**src/rtl/riscv_types.sv**
```systemverilog
// Shared RISC-V execute-stage types: datapath width, register address, ALU operand
// bundle and the ALU issue-port identifiers.
package riscv_types;

  localparam int unsigned XLEN          = 32;
  localparam int unsigned NUM_ALU_PORTS = 2;

  typedef logic [4:0] rs_addr_t;
  typedef logic [$clog2(NUM_ALU_PORTS)-1:0] alu_port_id_t;

  typedef enum logic [3:0] {
    AluAdd  = 4'd0,
    AluSub  = 4'd1,
    AluAnd  = 4'd2,
    AluOr   = 4'd3,
    AluXor  = 4'd4,
    AluSll  = 4'd5,
    AluSrl  = 4'd6,
    AluSra  = 4'd7,
    AluSlt  = 4'd8,
    AluSltu = 4'd9
  } alu_op_e;

  typedef struct packed {
    alu_op_e         op;
    logic [XLEN-1:0] operand_a;
    logic [XLEN-1:0] operand_b;
  } alu_inputs_t;

  // Encode a one-hot (or all-zero) port vector into a port index; all-zero maps to 0.
  function automatic alu_port_id_t onehot_to_port(input logic [NUM_ALU_PORTS-1:0] oh);
    alu_port_id_t port;
    port = '0;
    for (int unsigned i = 0; i < NUM_ALU_PORTS; i++) begin
      if (oh[i]) begin
        port = alu_port_id_t'(i);
      end
    end
    return port;
  endfunction

endpackage

```
**src/rtl/rr_arbiter.sv**
```systemverilog
// Round-robin arbiter: one-hot grant among the requesters, favouring the one after the
// last granted requester. The last-grant pointer moves only when the grant is consumed.
module rr_arbiter #(
  parameter int unsigned NUM_REQ = 2
) (
  input  logic               clk,
  input  logic               rst,
  input  logic [NUM_REQ-1:0] req,
  input  logic               enable,
  input  logic               advance,
  output logic [NUM_REQ-1:0] gnt
);

  localparam int unsigned IdxW = (NUM_REQ > 1) ? $clog2(NUM_REQ) : 1;

  logic [IdxW-1:0]    last_q, last_d;
  logic [NUM_REQ-1:0] hi_mask;
  logic [NUM_REQ-1:0] req_hi;
  logic [NUM_REQ-1:0] pick;
  logic               found;

  // Requesters strictly above the last grant take priority; otherwise wrap to the lowest.
  always_comb begin
    hi_mask = '0;
    for (int unsigned i = 0; i < NUM_REQ; i++) begin
      hi_mask[i] = (IdxW'(i) > last_q);
    end
    req_hi = req & hi_mask;
    pick   = (req_hi != '0) ? req_hi : req;
  end

  always_comb begin
    gnt   = '0;
    found = 1'b0;
    if (enable) begin
      for (int unsigned i = 0; i < NUM_REQ; i++) begin
        if (pick[i] && !found) begin
          gnt[i] = 1'b1;
          found  = 1'b1;
        end
      end
    end
  end

  always_comb begin
    last_d = last_q;
    if (advance) begin
      for (int unsigned i = 0; i < NUM_REQ; i++) begin
        if (gnt[i]) begin
          last_d = IdxW'(i);
        end
      end
    end
  end

  // Reset points at the highest requester so requester 0 wins first.
  always_ff @(posedge clk) begin
    if (rst) begin
      last_q <= IdxW'(NUM_REQ - 1);
    end else begin
      last_q <= last_d;
    end
  end

  grant_onehot_a: assert property (@(posedge clk) disable iff (rst) $onehot0(gnt));
  grant_req_a:    assert property (@(posedge clk) disable iff (rst) (gnt & ~req) == '0);

endmodule

```
**src/rtl/alu_issue_arbiter.sv**
```systemverilog
// Shares one external ALU between two issue ports: round-robin grant, payload mux to the
// ALU, and a single-entry writeback register with ready/valid handshake.
module alu_issue_arbiter
  import riscv_types::*;
#(
  parameter int unsigned NUM_PORTS = NUM_ALU_PORTS
) (
  input  logic                        clk,
  input  logic                        rst,
  input  logic        [NUM_PORTS-1:0] req_valid,
  output logic        [NUM_PORTS-1:0] req_ready,
  input  alu_inputs_t [NUM_PORTS-1:0] req_op,
  input  logic        [NUM_PORTS-1:0] req_rd_en,
  input  rs_addr_t    [NUM_PORTS-1:0] req_rd_addr,
  output alu_inputs_t                 alu_op_o,
  output logic                        alu_rd_en_o,
  input  logic        [XLEN-1:0]      alu_rd_data_i,
  output logic                        wb_valid,
  input  logic                        wb_ready,
  output logic        [XLEN-1:0]      wb_data,
  output rs_addr_t                    wb_rd_addr,
  output alu_port_id_t                wb_src
);

  if (NUM_PORTS != NUM_ALU_PORTS) begin : g_bad_num_ports
    $error("alu_issue_arbiter supports exactly NUM_ALU_PORTS requesters");
  end

  logic [NUM_PORTS-1:0] grant;
  logic                 issue_en;
  logic                 issue_fire;

  alu_inputs_t          sel_op;
  logic                 sel_rd_en;
  rs_addr_t             sel_rd_addr;
  alu_port_id_t         sel_src;

  logic                 wb_valid_q, wb_valid_d;
  logic [XLEN-1:0]      wb_data_q, wb_data_d;
  rs_addr_t             wb_rd_addr_q, wb_rd_addr_d;
  alu_port_id_t         wb_src_q, wb_src_d;

  // Issue only when the writeback slot is free or being drained this cycle.
  assign issue_en = !rst && (!wb_valid_q || wb_ready);

  rr_arbiter #(
    .NUM_REQ (NUM_PORTS)
  ) u_rr_arbiter (
    .clk     (clk),
    .rst     (rst),
    .req     (req_valid),
    .enable  (issue_en),
    .advance (issue_fire),
    .gnt     (grant)
  );

  assign req_ready  = grant;
  assign issue_fire = |(req_valid & grant);

  always_comb begin
    sel_op      = '0;
    sel_rd_en   = 1'b0;
    sel_rd_addr = '0;
    for (int unsigned i = 0; i < NUM_PORTS; i++) begin
      if (grant[i]) begin
        sel_op      = req_op[i];
        sel_rd_en   = req_rd_en[i];
        sel_rd_addr = req_rd_addr[i];
      end
    end
    sel_src = onehot_to_port(grant);
  end

  assign alu_op_o    = sel_op;
  assign alu_rd_en_o = sel_rd_en;

  // A non-writing issue still drains a ready slot; it simply leaves nothing behind.
  always_comb begin
    wb_valid_d   = wb_valid_q;
    wb_data_d    = wb_data_q;
    wb_rd_addr_d = wb_rd_addr_q;
    wb_src_d     = wb_src_q;
    if (issue_fire && sel_rd_en) begin
      wb_valid_d   = 1'b1;
      wb_data_d    = alu_rd_data_i;
      wb_rd_addr_d = sel_rd_addr;
      wb_src_d     = sel_src;
    end else if (wb_ready) begin
      wb_valid_d   = 1'b0;
    end
  end

  always_ff @(posedge clk) begin
    if (rst) begin
      wb_valid_q   <= 1'b0;
      wb_data_q    <= '0;
      wb_rd_addr_q <= '0;
      wb_src_q     <= '0;
    end else begin
      wb_valid_q   <= wb_valid_d;
      wb_data_q    <= wb_data_d;
      wb_rd_addr_q <= wb_rd_addr_d;
      wb_src_q     <= wb_src_d;
    end
  end

  assign wb_valid   = wb_valid_q;
  assign wb_data    = wb_data_q;
  assign wb_rd_addr = wb_rd_addr_q;
  assign wb_src     = wb_src_q;

  stall_no_grant_a: assert property (@(posedge clk) disable iff (rst)
    (wb_valid_q && !wb_ready) -> (grant == '0));

endmodule

```
**config.mk**
```make
export PLATFORM = asap7
export DESIGN_NAME = alu_issue_arbiter
export DESIGN_NICKNAME = d
export VERILOG_FILES = /design/src/rtl/riscv_types.sv /design/src/rtl/rr_arbiter.sv /design/src/rtl/alu_issue_arbiter.sv
export SDC_FILE = /design/constraint.sdc
export NUM_CORES = 1
export LEC_CHECK = 0
export ABC_AREA = 0
export BUFFER_PORTS_ARGS = -buffer_cell BUFx3_ASAP7_75t_R
export CORE_MARGIN = 3
export CORE_UTILIZATION = 45
export CORNER = WC
export DETAILED_ROUTE_END_ITERATION = 8
export GPL_TIMING_DRIVEN = 1
export PLACE_DENSITY = 0.88
export SLEW_MARGIN = 20
export SYNTH_ARGS = -nofsm -noshare
export SYNTH_HDL_FRONTEND = slang
export SYNTH_SLANG_ARGS = --single-unit
```
**constraint.sdc**
```tcl
# times in ps, capacitances in fF
create_clock -name clk -period 1100 [get_ports clk]
set_clock_uncertainty 10 [all_clocks]
set_input_delay 220 -clock clk [delete_from_list [all_inputs] [get_ports clk]]
set_output_delay 220 -clock clk [all_outputs]
set_load 2 [all_outputs]
```
==> Word level (Yosys, flattened, before mapping) <==
Cells that the tools add are included.
{ "op_classes": {"n_mux": 16, "bitwise": 2, "n_reduce_logical": 12, "n_lt_le_gt_ge": 1} }
{ "op_table": {"columns": ["cell", "count"], "rows": [
  ["68-bit 2-to-1 mux", 2],
  ["1-bit 2-to-1 mux", 10],
  ["5-bit 2-to-1 mux", 2],
  ["2-bit nonzero test", 3],
  ["2-bit bitwise AND", 2],
  ["2-bit 2-to-1 mux", 2],
  ["1-bit logical AND", 3],
  ["1-bit logical NOT", 3],
  ["2-bit AND reduction", 1],
  ["2-bit OR reduction", 1],
  ["1-bit > comparator (first input constant)", 1],
  ["1-bit logical OR", 1]
]} }
{ "totals": {"register_bits": 40, "inputBits": 185, "out_inout_bits": 110} }

==> Logic depth before layout (Yosys ltp) <==
Gate-level depths: netlist of the first run.
{ "depth": {"depth_word": 14, "depth_mapped": 7, "mapped_depth_nobuf": 4} }

==> Cells and area by module <==
From an unflattened synthesis of the first run, not the netlist that was laid out.
{ "hier_totals": {"hier_cells": 339, "hier_area_um2": 44.571} }
{ "by_module_without_submodules": {"columns": ["module", "seq_area_each_um2", "area_per_inst_um2", "instances", "cells_each"], "rows": [
  ["alu_issue_arbiter", 11.372, 43.186, 1, 328],
  ["rr_arbiter", 0.292, 1.385, 1, 11]
]} }

==> Least setup slack after synthesis of the first run <==
No wires, ideal clock.
{ "synth_path": {"path_kind": "input to output", "startpoint": "input port wb_ready", "endpoint": "output port alu_op_o[10] (netlist bit)", "cell_stages": 6, "t_required_ps": 870.0, "path_buffers": 3, "path_slack_ps": 411.5, "t_arrival_ps": 458.5, "path_cell_list": "OR2x2 -> AND4x2 -> BUFx6f -> BUFx2 -> AO32x1 -> BUFx2"} }
{ "synth_lines": {"columns": ["element", "line_no", "source"], "rows": [
  ["start: declaration", "alu_issue_arbiter.sv:19", "input logic wb_ready,"],
  ["end: declaration", "alu_issue_arbiter.sv:15", "output alu_inputs_t alu_op_o,"]
]} }

==> results of run 1 <==
==> cell type report <==
type | instances | area, um2 | share of cell area (%)
clock buffers | 7 | 0.773 | 1.22
clock inverters | 1 | 0.102 | 0.162
inverters | 42 | 1.85 | 2.93
multi-input cells | 163 | 19.9 | 31.5
flip-flops and latches | 40 | 11.7 | 18.5
well taps | 72 | 2.10 | 3.33
repair buffers | 301 | 26.7 | 42.4
==> power by group through the flow <==
stage / clock network [mW] / registers [mW] / logic, mW
global route: 0.0231 / 0.0383 / 0.0488
global placement: 0 / 0.0395 / 0.0457
finish: 0.0220 / 0.0381 / 0.0469
detailed placement: 0 / 0.0395 / 0.0462
CTS: 0.0219 / 0.0381 / 0.0463
floorplan: 0 / 0.0395 / 0.0310
==> worst register-to-register path, stage delays in order, from the launching register on <==
cell and delay (ps):
DFFHQNx1 108, NAND2x1 36, AND4x2 151, BUFx2 154, AO221x1 82, OA211x2 41
==> logic make-up (layout without fill, tap and decap cells) <==
group | count (synthesis) | in the layout | share of synthesized area [%]
AO/OA/AOI/OAI | 153 | 153 | 41.1
buffers and inverters | 195 | 351 | 31.5
AND/OR/NAND/NOR | 10 | 10 | 2.09
flip-flops | 40 | 40 | 25.3
==> worst min-delay path by stage <==
stage,from,to,slack (ps),depth (start not counted)
5_1_grt,wb_valid$_SDFFE_PP0P_,wb_valid$_SDFFE_PP0P_,102,2
3_3_place_gp,wb_valid$_SDFFE_PP0P_,wb_valid$_SDFFE_PP0P_,97,2
3_5_place_dp,wb_valid$_SDFFE_PP0P_,wb_valid$_SDFFE_PP0P_,98,2
4_1_cts,wb_valid$_SDFFE_PP0P_,wb_valid$_SDFFE_PP0P_,97,2
6_report,wb_valid$_SDFFE_PP0P_,wb_valid$_SDFFE_PP0P_,97,2
2_1_floorplan,wb_valid$_SDFFE_PP0P_,wb_valid$_SDFFE_PP0P_,93,2
==> stage by stage <==
stage                     cells  utilization [%]  total power, mW  worst slack, ps
after global placement      616             63.1           0.0852              250
after global routing        626             64.7            0.110              233
after detailed placement    616             63.1           0.0857              244
after floorplan             398                -           0.0705              412
after CTS                   624             64.0            0.106              243
final                       626             64.7            0.107              243
==> metal layers <==
| metal | up-vias | global-route usage (%) | share of wire [%] |
|---|---|---|---|
| M7 | - | 0 | 0 |
| M6 | 0 | 0 | 0 |
| M5 | 0 | 7.37 | 13 |
| M4 | 180 | 11.9 | 25 |
| M3 | 712 | 15.8 | 36 |
| M2 | 2451 | 15.8 | 25 |
| M1 | 1724 | - | - |
==> placed cells by master, fill, tap and decap left out, types with 2 or more instances in the layout <==
| cell type | count |
|---|---|
| BUFx16f | 2 |
| AO32x1 | 73 |
| BUFx10 | 2 |
| OA21x2 | 2 |
| AO221x1 | 36 |
| BUFx3 | 295 |
| NAND2x1 | 2 |
| AND3x1 | 2 |
| OA211x2 | 38 |
| INVx1 | 41 |
| DFFHQNx1 | 40 |
| BUFx2 | 9 |
==> cell usage after synthesis <==
cell type | count | share of area [%]
AO21x1 | 1 | 0.19
INVx1 | 41 | 3.9
AND2x4 | 1 | 0.32
NOR2x1 | 1 | 0.19
AND3x1 | 2 | 0.38
DFFHQNx1 | 40 | 25
BUFx12f | 1 | 0.57
BUFx6f | 12 | 3.8
OR2x2 | 1 | 0.19
BUFx3 | 28 | 5.3
OA21x2 | 2 | 0.44
AOI221x1 | 1 | 0.44
OA211x2 | 38 | 9.6
AO221x1 | 36 | 11
INVx2 | 1 | 0.13
AOI21x1 | 1 | 0.25
NAND2x1 | 2 | 0.38
AND2x2 | 1 | 0.19
OAI21x1 | 1 | 0.25
BUFx2 | 111 | 18
OR3x1 | 1 | 0.19
AND4x2 | 1 | 0.25
AO32x1 | 73 | 18
BUFx4f | 1 | 0.25
==> registers in the layout (all words and copies together), names as in the netlist <==
signal,cells
wb_src,1
wb_data,32
u_rr_arbiter.last_q,1
wb_rd_addr,5
wb_valid,1
==> impl_metrics.toml, run 1 <==
[critical_path]
r2r_slack_ps = 499
crit_path_frequent_cell = "BUFx3"
worstSetupPathType = "input pin to primary output"
cpMaxStageDelayCell = "AND4x2"
crit_start = "wb_ready"
max_stage_delay_ps = 149
crit_end = "alu_op_o[26]"
reg2reg_from = "u_rr_arbiter.last_q$_SDFFE_PP1P_"
ff2ff_path_depth = 5
endpoint_kind = "primary output"
r2r-end = "wb_data[14]$_SDFFE_PP0P_"
crit_cells = 6
critPathTopFamily = "simple AND/OR/NAND/NOR gates"
required_ps = 870
path_cells = "BUFx3, OR2x2, AND4x2, BUFx3, AO32x1, BUFx3"
worstPathArrival_ps = 627
cp_num_buf_inv = 3
worstSetupStartpointType = "input pin"
cp_max_fo = 50

[yosys]
synth.distinct_cells = 24
ys_seq_area_share_pct = 25.3
yosys_warnings = 1
syn_avg_cell_area_um2 = 0.116
synth-seq-cells = 40
netlist_area_um2 = 46.1
synth_cells = 398
syn-num-nets = 583

[cts]
htree_levels = 2
hold_buffers = 0
cts.sinks = 40
clkTransAtPathRegs_ps = 58
cts_tree = "done"
cts_resized = 0
root_buffer = "BUFx2"
cts_setup_buffers = 0
cts_made_buffers = 5
clk_path_buf_depth = 2
clock_latency_ps = 83

[finish]
drive_above_1_share_pct = 63.9
antennaDiodeCount = 0
fin_area_um2 = 63.1
fin_nets = 738
area_growth_pct = 37.0
final.fill_count = 489

[pwr]
leakagePower_nw = 908
pwr-share-clk_pct = 20.6
p_int_mw = 0.0740
p_seq_share_pct = 35.6
swShare_pct = 30.0
peakVddDrop_uv = 768
p_sw_mw = 0.0321
pwr-share-comb_pct = 43.8
power.density_mw_per_mm2 = 1700

[drt]
m3WireLength_um = 857
via_count = 5067
drt_iter0_drc = 253
drc_errors = 0
wl_per_cell_um = 3.77
routed_wl_mm = 2.36
m4_length_um = 602
vias_per_cell = 8.09
wl_m2_um = 598
ant_nets = 0
firstDrtPassIters = 4

[timing]
fin_crit_ps = 857
fmax_ghz = 1.17
worst-slew-pin-transition_ps = 242
slew_headroom_pct = 24.4
period_share_pct = 77.9
setup_tns_ps = 0
drv_slew = 0
setup_viol = 0
rsz0062_at_grt = "no"
finalHoldViolations = 0
finalHoldWorstSlack_ps = 97.2

[outcome]
status = "complete, no violations"

[die]
fp-row-count = 36
core_area_um2 = 97.6
die_x_um = 16.1
fp.dieH_um = 16.1
top_level_ports = 295
die-area_um2 = 260
start_util_pct = 47.2

[worst_hold_path]
worstHoldPathType = "flip-flop to flip-flop"

[grt]
grt_pass1_vias = 4388
grt_pass1_wl_mm = 3.14
grt_max_degree = 115
overflow = 0
track_usage_pct = 10.0

[place]
io_buffers = 294
place_area_um2 = 61.6
hpwl_mm = 1.96
routabilityCongestion = 0.580

[flow_run]
drv_cap = 0
Power figures use the tool's default switching activity.
==> inputs of run 2 (changes only) <==
CORE_UTILIZATION = 42   (was 45)
PLACE_DENSITY = 0.83   (was 0.88)
clock period = 840 ps   (was 1100 ps; I/O delays follow)
==> run 2 against run 1 <==
  * Cell area rose by 0.16%
  * Worst hold slack got worse by 16 ps
  * First-iteration DRC count rose by 5.5%
==> impl_metrics.toml, run 2 (same netlist as run 1, synthesis figures left out) <==
[place]
preCtsSetupSlack_ps = 116
hpwl_mm = 1.93
io_buffers = 294
routabilityCongestion = 0.578

[timing]
drv_slew = 0
worst-slew-pin-transition_ps = 212
setup_tns_ps = 0
rsz0062_at_grt = "no"
setup_viol = 0
finalHoldWorstSlack_ps = 81.4
fin_crit_ps = 726
slew_headroom_pct = 33.6
period_share_pct = 86.5
setup_slack_ps = 114
finalHoldViolations = 0
fmax_ghz = 1.38

[grt]
grt_pass1_wl_mm = 3.10
track_usage_pct = 9.56
grt_pass1_vias = 4445
grt_max_degree = 115
m2_usage_pct = 14.8
use_m3_pct = 15.1
overflow = 0
grt.busiest_layer = "M3"
gr-usage-m4_pct = 11.2

[drt]
routed_wl_mm = 2.32
ant_nets = 0
wl_per_cell_um = 3.67
via_count = 4887
vias_per_cell = 7.74
drt_iter0_drc = 267
firstDrtPassIters = 4
drc_errors = 0

[die]
die-area_um2 = 271
die_x_um = 16.5
fp.dieH_um = 16.5
fp-row-count = 37
start_util_pct = 44.3
core_area_um2 = 104
top_level_ports = 295

[pwr]
leakagePower_nw = 908
peakVddDrop_uv = 952
p_sw_mw = 0.0419
p_int_mw = 0.0913
p_total_mw = 0.134
pwr-share-clk_pct = 17.2
pwr-share-comb_pct = 45.6
swShare_pct = 31.2
power.density_mw_per_mm2 = 2120
p_seq_share_pct = 37.2

[finish]
antennaDiodeCount = 0
area_growth_pct = 37.2
fin_util_pct = 60.7
largest_reg_flops = 32
layout_common_cells = "BUFx3, AO32x1, INVx1, DFFHQNx1, OA211x2"
fin_nets = 741
regArea_um2 = 11.7
multi_input_area_um2 = 19.9
final.fill_count = 565
mostFrequentLayoutCell = "BUFx3"
drive_above_1_share_pct = 64.1

[cts]
htree_levels = 2
root_buffer = "BUFx2"
cts.sinks = 40
cts_setup_buffers = 0
hold_buffers = 0
clock_latency_ps = 79
cts_resized = 0
clk_path_buf_depth = 2
cts_tree = "done"
cts_made_buffers = 5
clkTransAtPathRegs_ps = 57

[critical_path]
cp_max_fo = 55
worstSetupStartpointType = "input pin"
crit_start = "rst"
r2r_slack_ps = 317
ff2ff_path_depth = 5
required_ps = 662
endpoint_kind = "primary output"
worstPathArrival_ps = 548
reg2reg_from = "u_rr_arbiter.last_q$_SDFFE_PP1P_"
worstSetupPathType = "input pin to primary output"
r2r-end = "wb_data[7]$_SDFFE_PP0P_"

[worst_hold_path]
worstHoldPathType = "input pin to flip-flop"
hold_depth = 2
holdPathEnd = "wb_valid$_SDFFE_PP0P_"
worstHoldStart = "rst"

[outcome]
status = "complete, no violations"

[flow_run]
drv_cap = 0
[run 2: worst max path at each step]
| stage | end | slack (ps) | cells after the start |
|---|---|---|---|
| 2_1_floorplan | alu_op_o[10] | 256 | 6 |
| 3_3_place_gp | alu_op_o[20] | 120 | 6 |
| 3_5_place_dp | alu_rd_en_o | 116 | 7 |
| 4_1_cts | alu_rd_en_o | 116 | 7 |
| 5_1_grt | alu_op_o[20] | 101 | 8 |
| 6_report | alu_op_o[19] | 114 | 8 |
[run 2: layout make-up]
type                            instances  area share, %
Clock inverter                          2          0.277
Tap cell                               74           3.41
Inverter                               42           2.93
Clock buffer                            6          0.761
Sequential cell                        40           18.5
Timing Repair Buffer                  304           42.7
Multi-Input combinational cell        163           31.5
[run 2: critical path, stage by stage]
cell and delay, ps:
BUFx3 26, INVx1 21, BUFx2 73, AND2x4 68, BUFx16f 51, BUFx16f 42
AO32x1 48, BUFx3 33
[run 2: stage by stage]
stage	std cells	area, um2
6_report	631	63.2
5_1_grt	631	63.2
4_1_cts	629	62.6
3_5_place_dp	621	61.9
3_3_place_gp	621	61.9
2_1_floorplan	398	46.1
[run 2: power by group through the flow]
stage / registers, mW / logic, mW / clock network (mW)
detailed placement: 0.0518 / 0.0604 / 0
floorplan: 0.0517 / 0.0405 / 0
global placement: 0.0517 / 0.0597 / 0
CTS: 0.0499 / 0.0606 / 0.0231
finish: 0.0499 / 0.0611 / 0.0231
global route: 0.0501 / 0.0639 / 0.0245
[run 2: routing by layer]
layer | vias to the layer above | wire length (um)
M4 | 152 | 565
M2 | 2456 | 596
M7 | - | 0
M6 | 0 | 3
M3 | 547 | 848
M5 | 2 | 304
M1 | 1730 | -
==> inputs of run 3 (changes only) <==
REMOVE_ABC_BUFFERS = 1   (was not set)
==> run 3 against run 2 <==
  * Total power rose by 0.18%
  * Flip-flop and latch count unchanged
  * Sequential share of layout area about the same
  * First-iteration DRC count increased by 40%
  * Clock power increased by 2%
  * Die area unchanged
  * Global-route usage increased by 0.055 points
  * Fmax grew 3.9%
==> impl_metrics.toml, run 3 (same netlist as run 1, synthesis figures left out) <==
[drt]
vias_per_cell = 7.78
ant_nets = 0
m4_length_um = 656
m3WireLength_um = 707
drc_errors = 0
firstDrtPassIters = 4
wl_per_cell_um = 3.68
drt_iter0_drc = 373
wl_m2_um = 576
routed_wl_mm = 2.31
via_count = 4883

[grt]
track_usage_pct = 9.61
grt_pass1_vias = 4631
grt_pass1_wl_mm = 3.08
overflow = 0
grt_max_degree = 115

[finish]
multi_input_area_um2 = 19.9
fin_nets = 739
drive_above_1_share_pct = 63.9
area_growth_pct = 36.9
mostFrequentLayoutCell = "BUFx3"
largest_reg_flops = 32
layout_common_cells = "BUFx3, AO32x1, INVx1, DFFHQNx1, OA211x2"
antennaDiodeCount = 0
regArea_um2 = 11.7
final.fill_count = 539

[place]
io_buffers = 294
hpwl_mm = 1.95
routabilityCongestion = 0.615

[critical_path]
worstSetupPathType = "flip-flop to primary output"
cp_max_fo = 78
worstSetupStartpointType = "flip-flop"
required_ps = 662
ff2ff_path_depth = 4
worstPathArrival_ps = 521
endpoint_kind = "primary output"

[cts]
cts_tree = "done"
cts.sinks = 40
htree_levels = 2
clk_path_buf_depth = 2
clock_latency_ps = 80
clkTransAtPathRegs_ps = 57
hold_buffers = 0
root_buffer = "BUFx2"
cts_made_buffers = 5
cts_resized = 0
cts_setup_buffers = 0

[outcome]
status = "complete, no violations"

[flow_run]
drv_cap = 0

[timing]
drv_slew = 0
fin_crit_ps = 699
worst-slew-pin-transition_ps = 215
setup_viol = 0
rsz0062_at_grt = "no"
finalHoldViolations = 0
setup_tns_ps = 0
slew_headroom_pct = 32.9
fmax_ghz = 1.43
period_share_pct = 83.2

[pwr]
p_int_mw = 0.0933
leakagePower_nw = 907
swShare_pct = 29.9
peakVddDrop_uv = 1040
p_seq_share_pct = 37.1
pwr-share-clk_pct = 17.5
power.density_mw_per_mm2 = 2130
p_sw_mw = 0.0402
pwr-share-comb_pct = 45.3
p_total_mw = 0.134

[die]
fp.dieH_um = 16.5
core_area_um2 = 104
die_x_um = 16.5
start_util_pct = 44.3
fp-row-count = 37
die-area_um2 = 271
top_level_ports = 295

[worst_hold_path]
hold_depth = 2
worstHoldPathType = "input pin to flip-flop"
## run 3: power groups by stage
stage,clock (mW),combinational (mW),sequential [mW]
after floorplan,0,0.0262,0.0516
after global routing,0.0250,0.0637,0.0501
after global placement,0,0.0596,0.0517
final,0.0236,0.0609,0.0499
after detailed placement,0,0.0600,0.0518
after CTS,0.0238,0.0603,0.0499
## run 3: final cells by class
| class | count | share of cell area (%) |
|---|---|---|
| multi-input combinational | 163 | 31.5 |
| sequential | 40 | 18.5 |
| clock buffer | 7 | 1.02 |
| tap | 74 | 3.42 |
| inverter | 42 | 2.94 |
| timing repair buffer | 302 | 42.6 |
## run 3: routing by layer
metal,GRT usage (%),vias to the layer above,share of wire (%)
M1,-,1725,-
M2,14.9,2393,25
M3,12.2,609,31
M4,13.5,150,28
M5,9.04,6,16
M6,0,0,0.17
M7,0,-,0
## run 3: worst paths after layout
kind / to / slack [ps] / from
max: alu_op_o[31] / 141 / u_rr_arbiter.last_q$_SDFFE_PP1P_
min: wb_valid$_SDFFE_PP0P_ / 79 / rst
max reg2reg: wb_rd_addr[1]$_SDFFE_PP0P_ / 333 / u_rr_arbiter.last_q$_SDFFE_PP1P_
min reg2reg: wb_valid$_SDFFE_PP0P_ / 100 / wb_valid$_SDFFE_PP0P_
## run 3: critical path, stage by stage (launching register included)
cell and delay (ps):
DFFHQNx1 109, NAND2x1 36, AND4x2 77, BUFx5 89
AO32x1 72, BUFx3 34
## run 3: stage by stage
stage	utilization [%]	instance area [um2]	setup slack [ps]	std cells	hold slack [ps]
4_1_cts	60.0	62.4	154	626	77.0
3_5_place_dp	59.4	61.8	158	619	103
2_1_floorplan	-	33.4	19.4	245	93.0
6_report	60.6	63.1	141	628	78.8
3_3_place_gp	59.4	61.8	170	619	97.8
5_1_grt	60.6	63.1	123	628	71.0
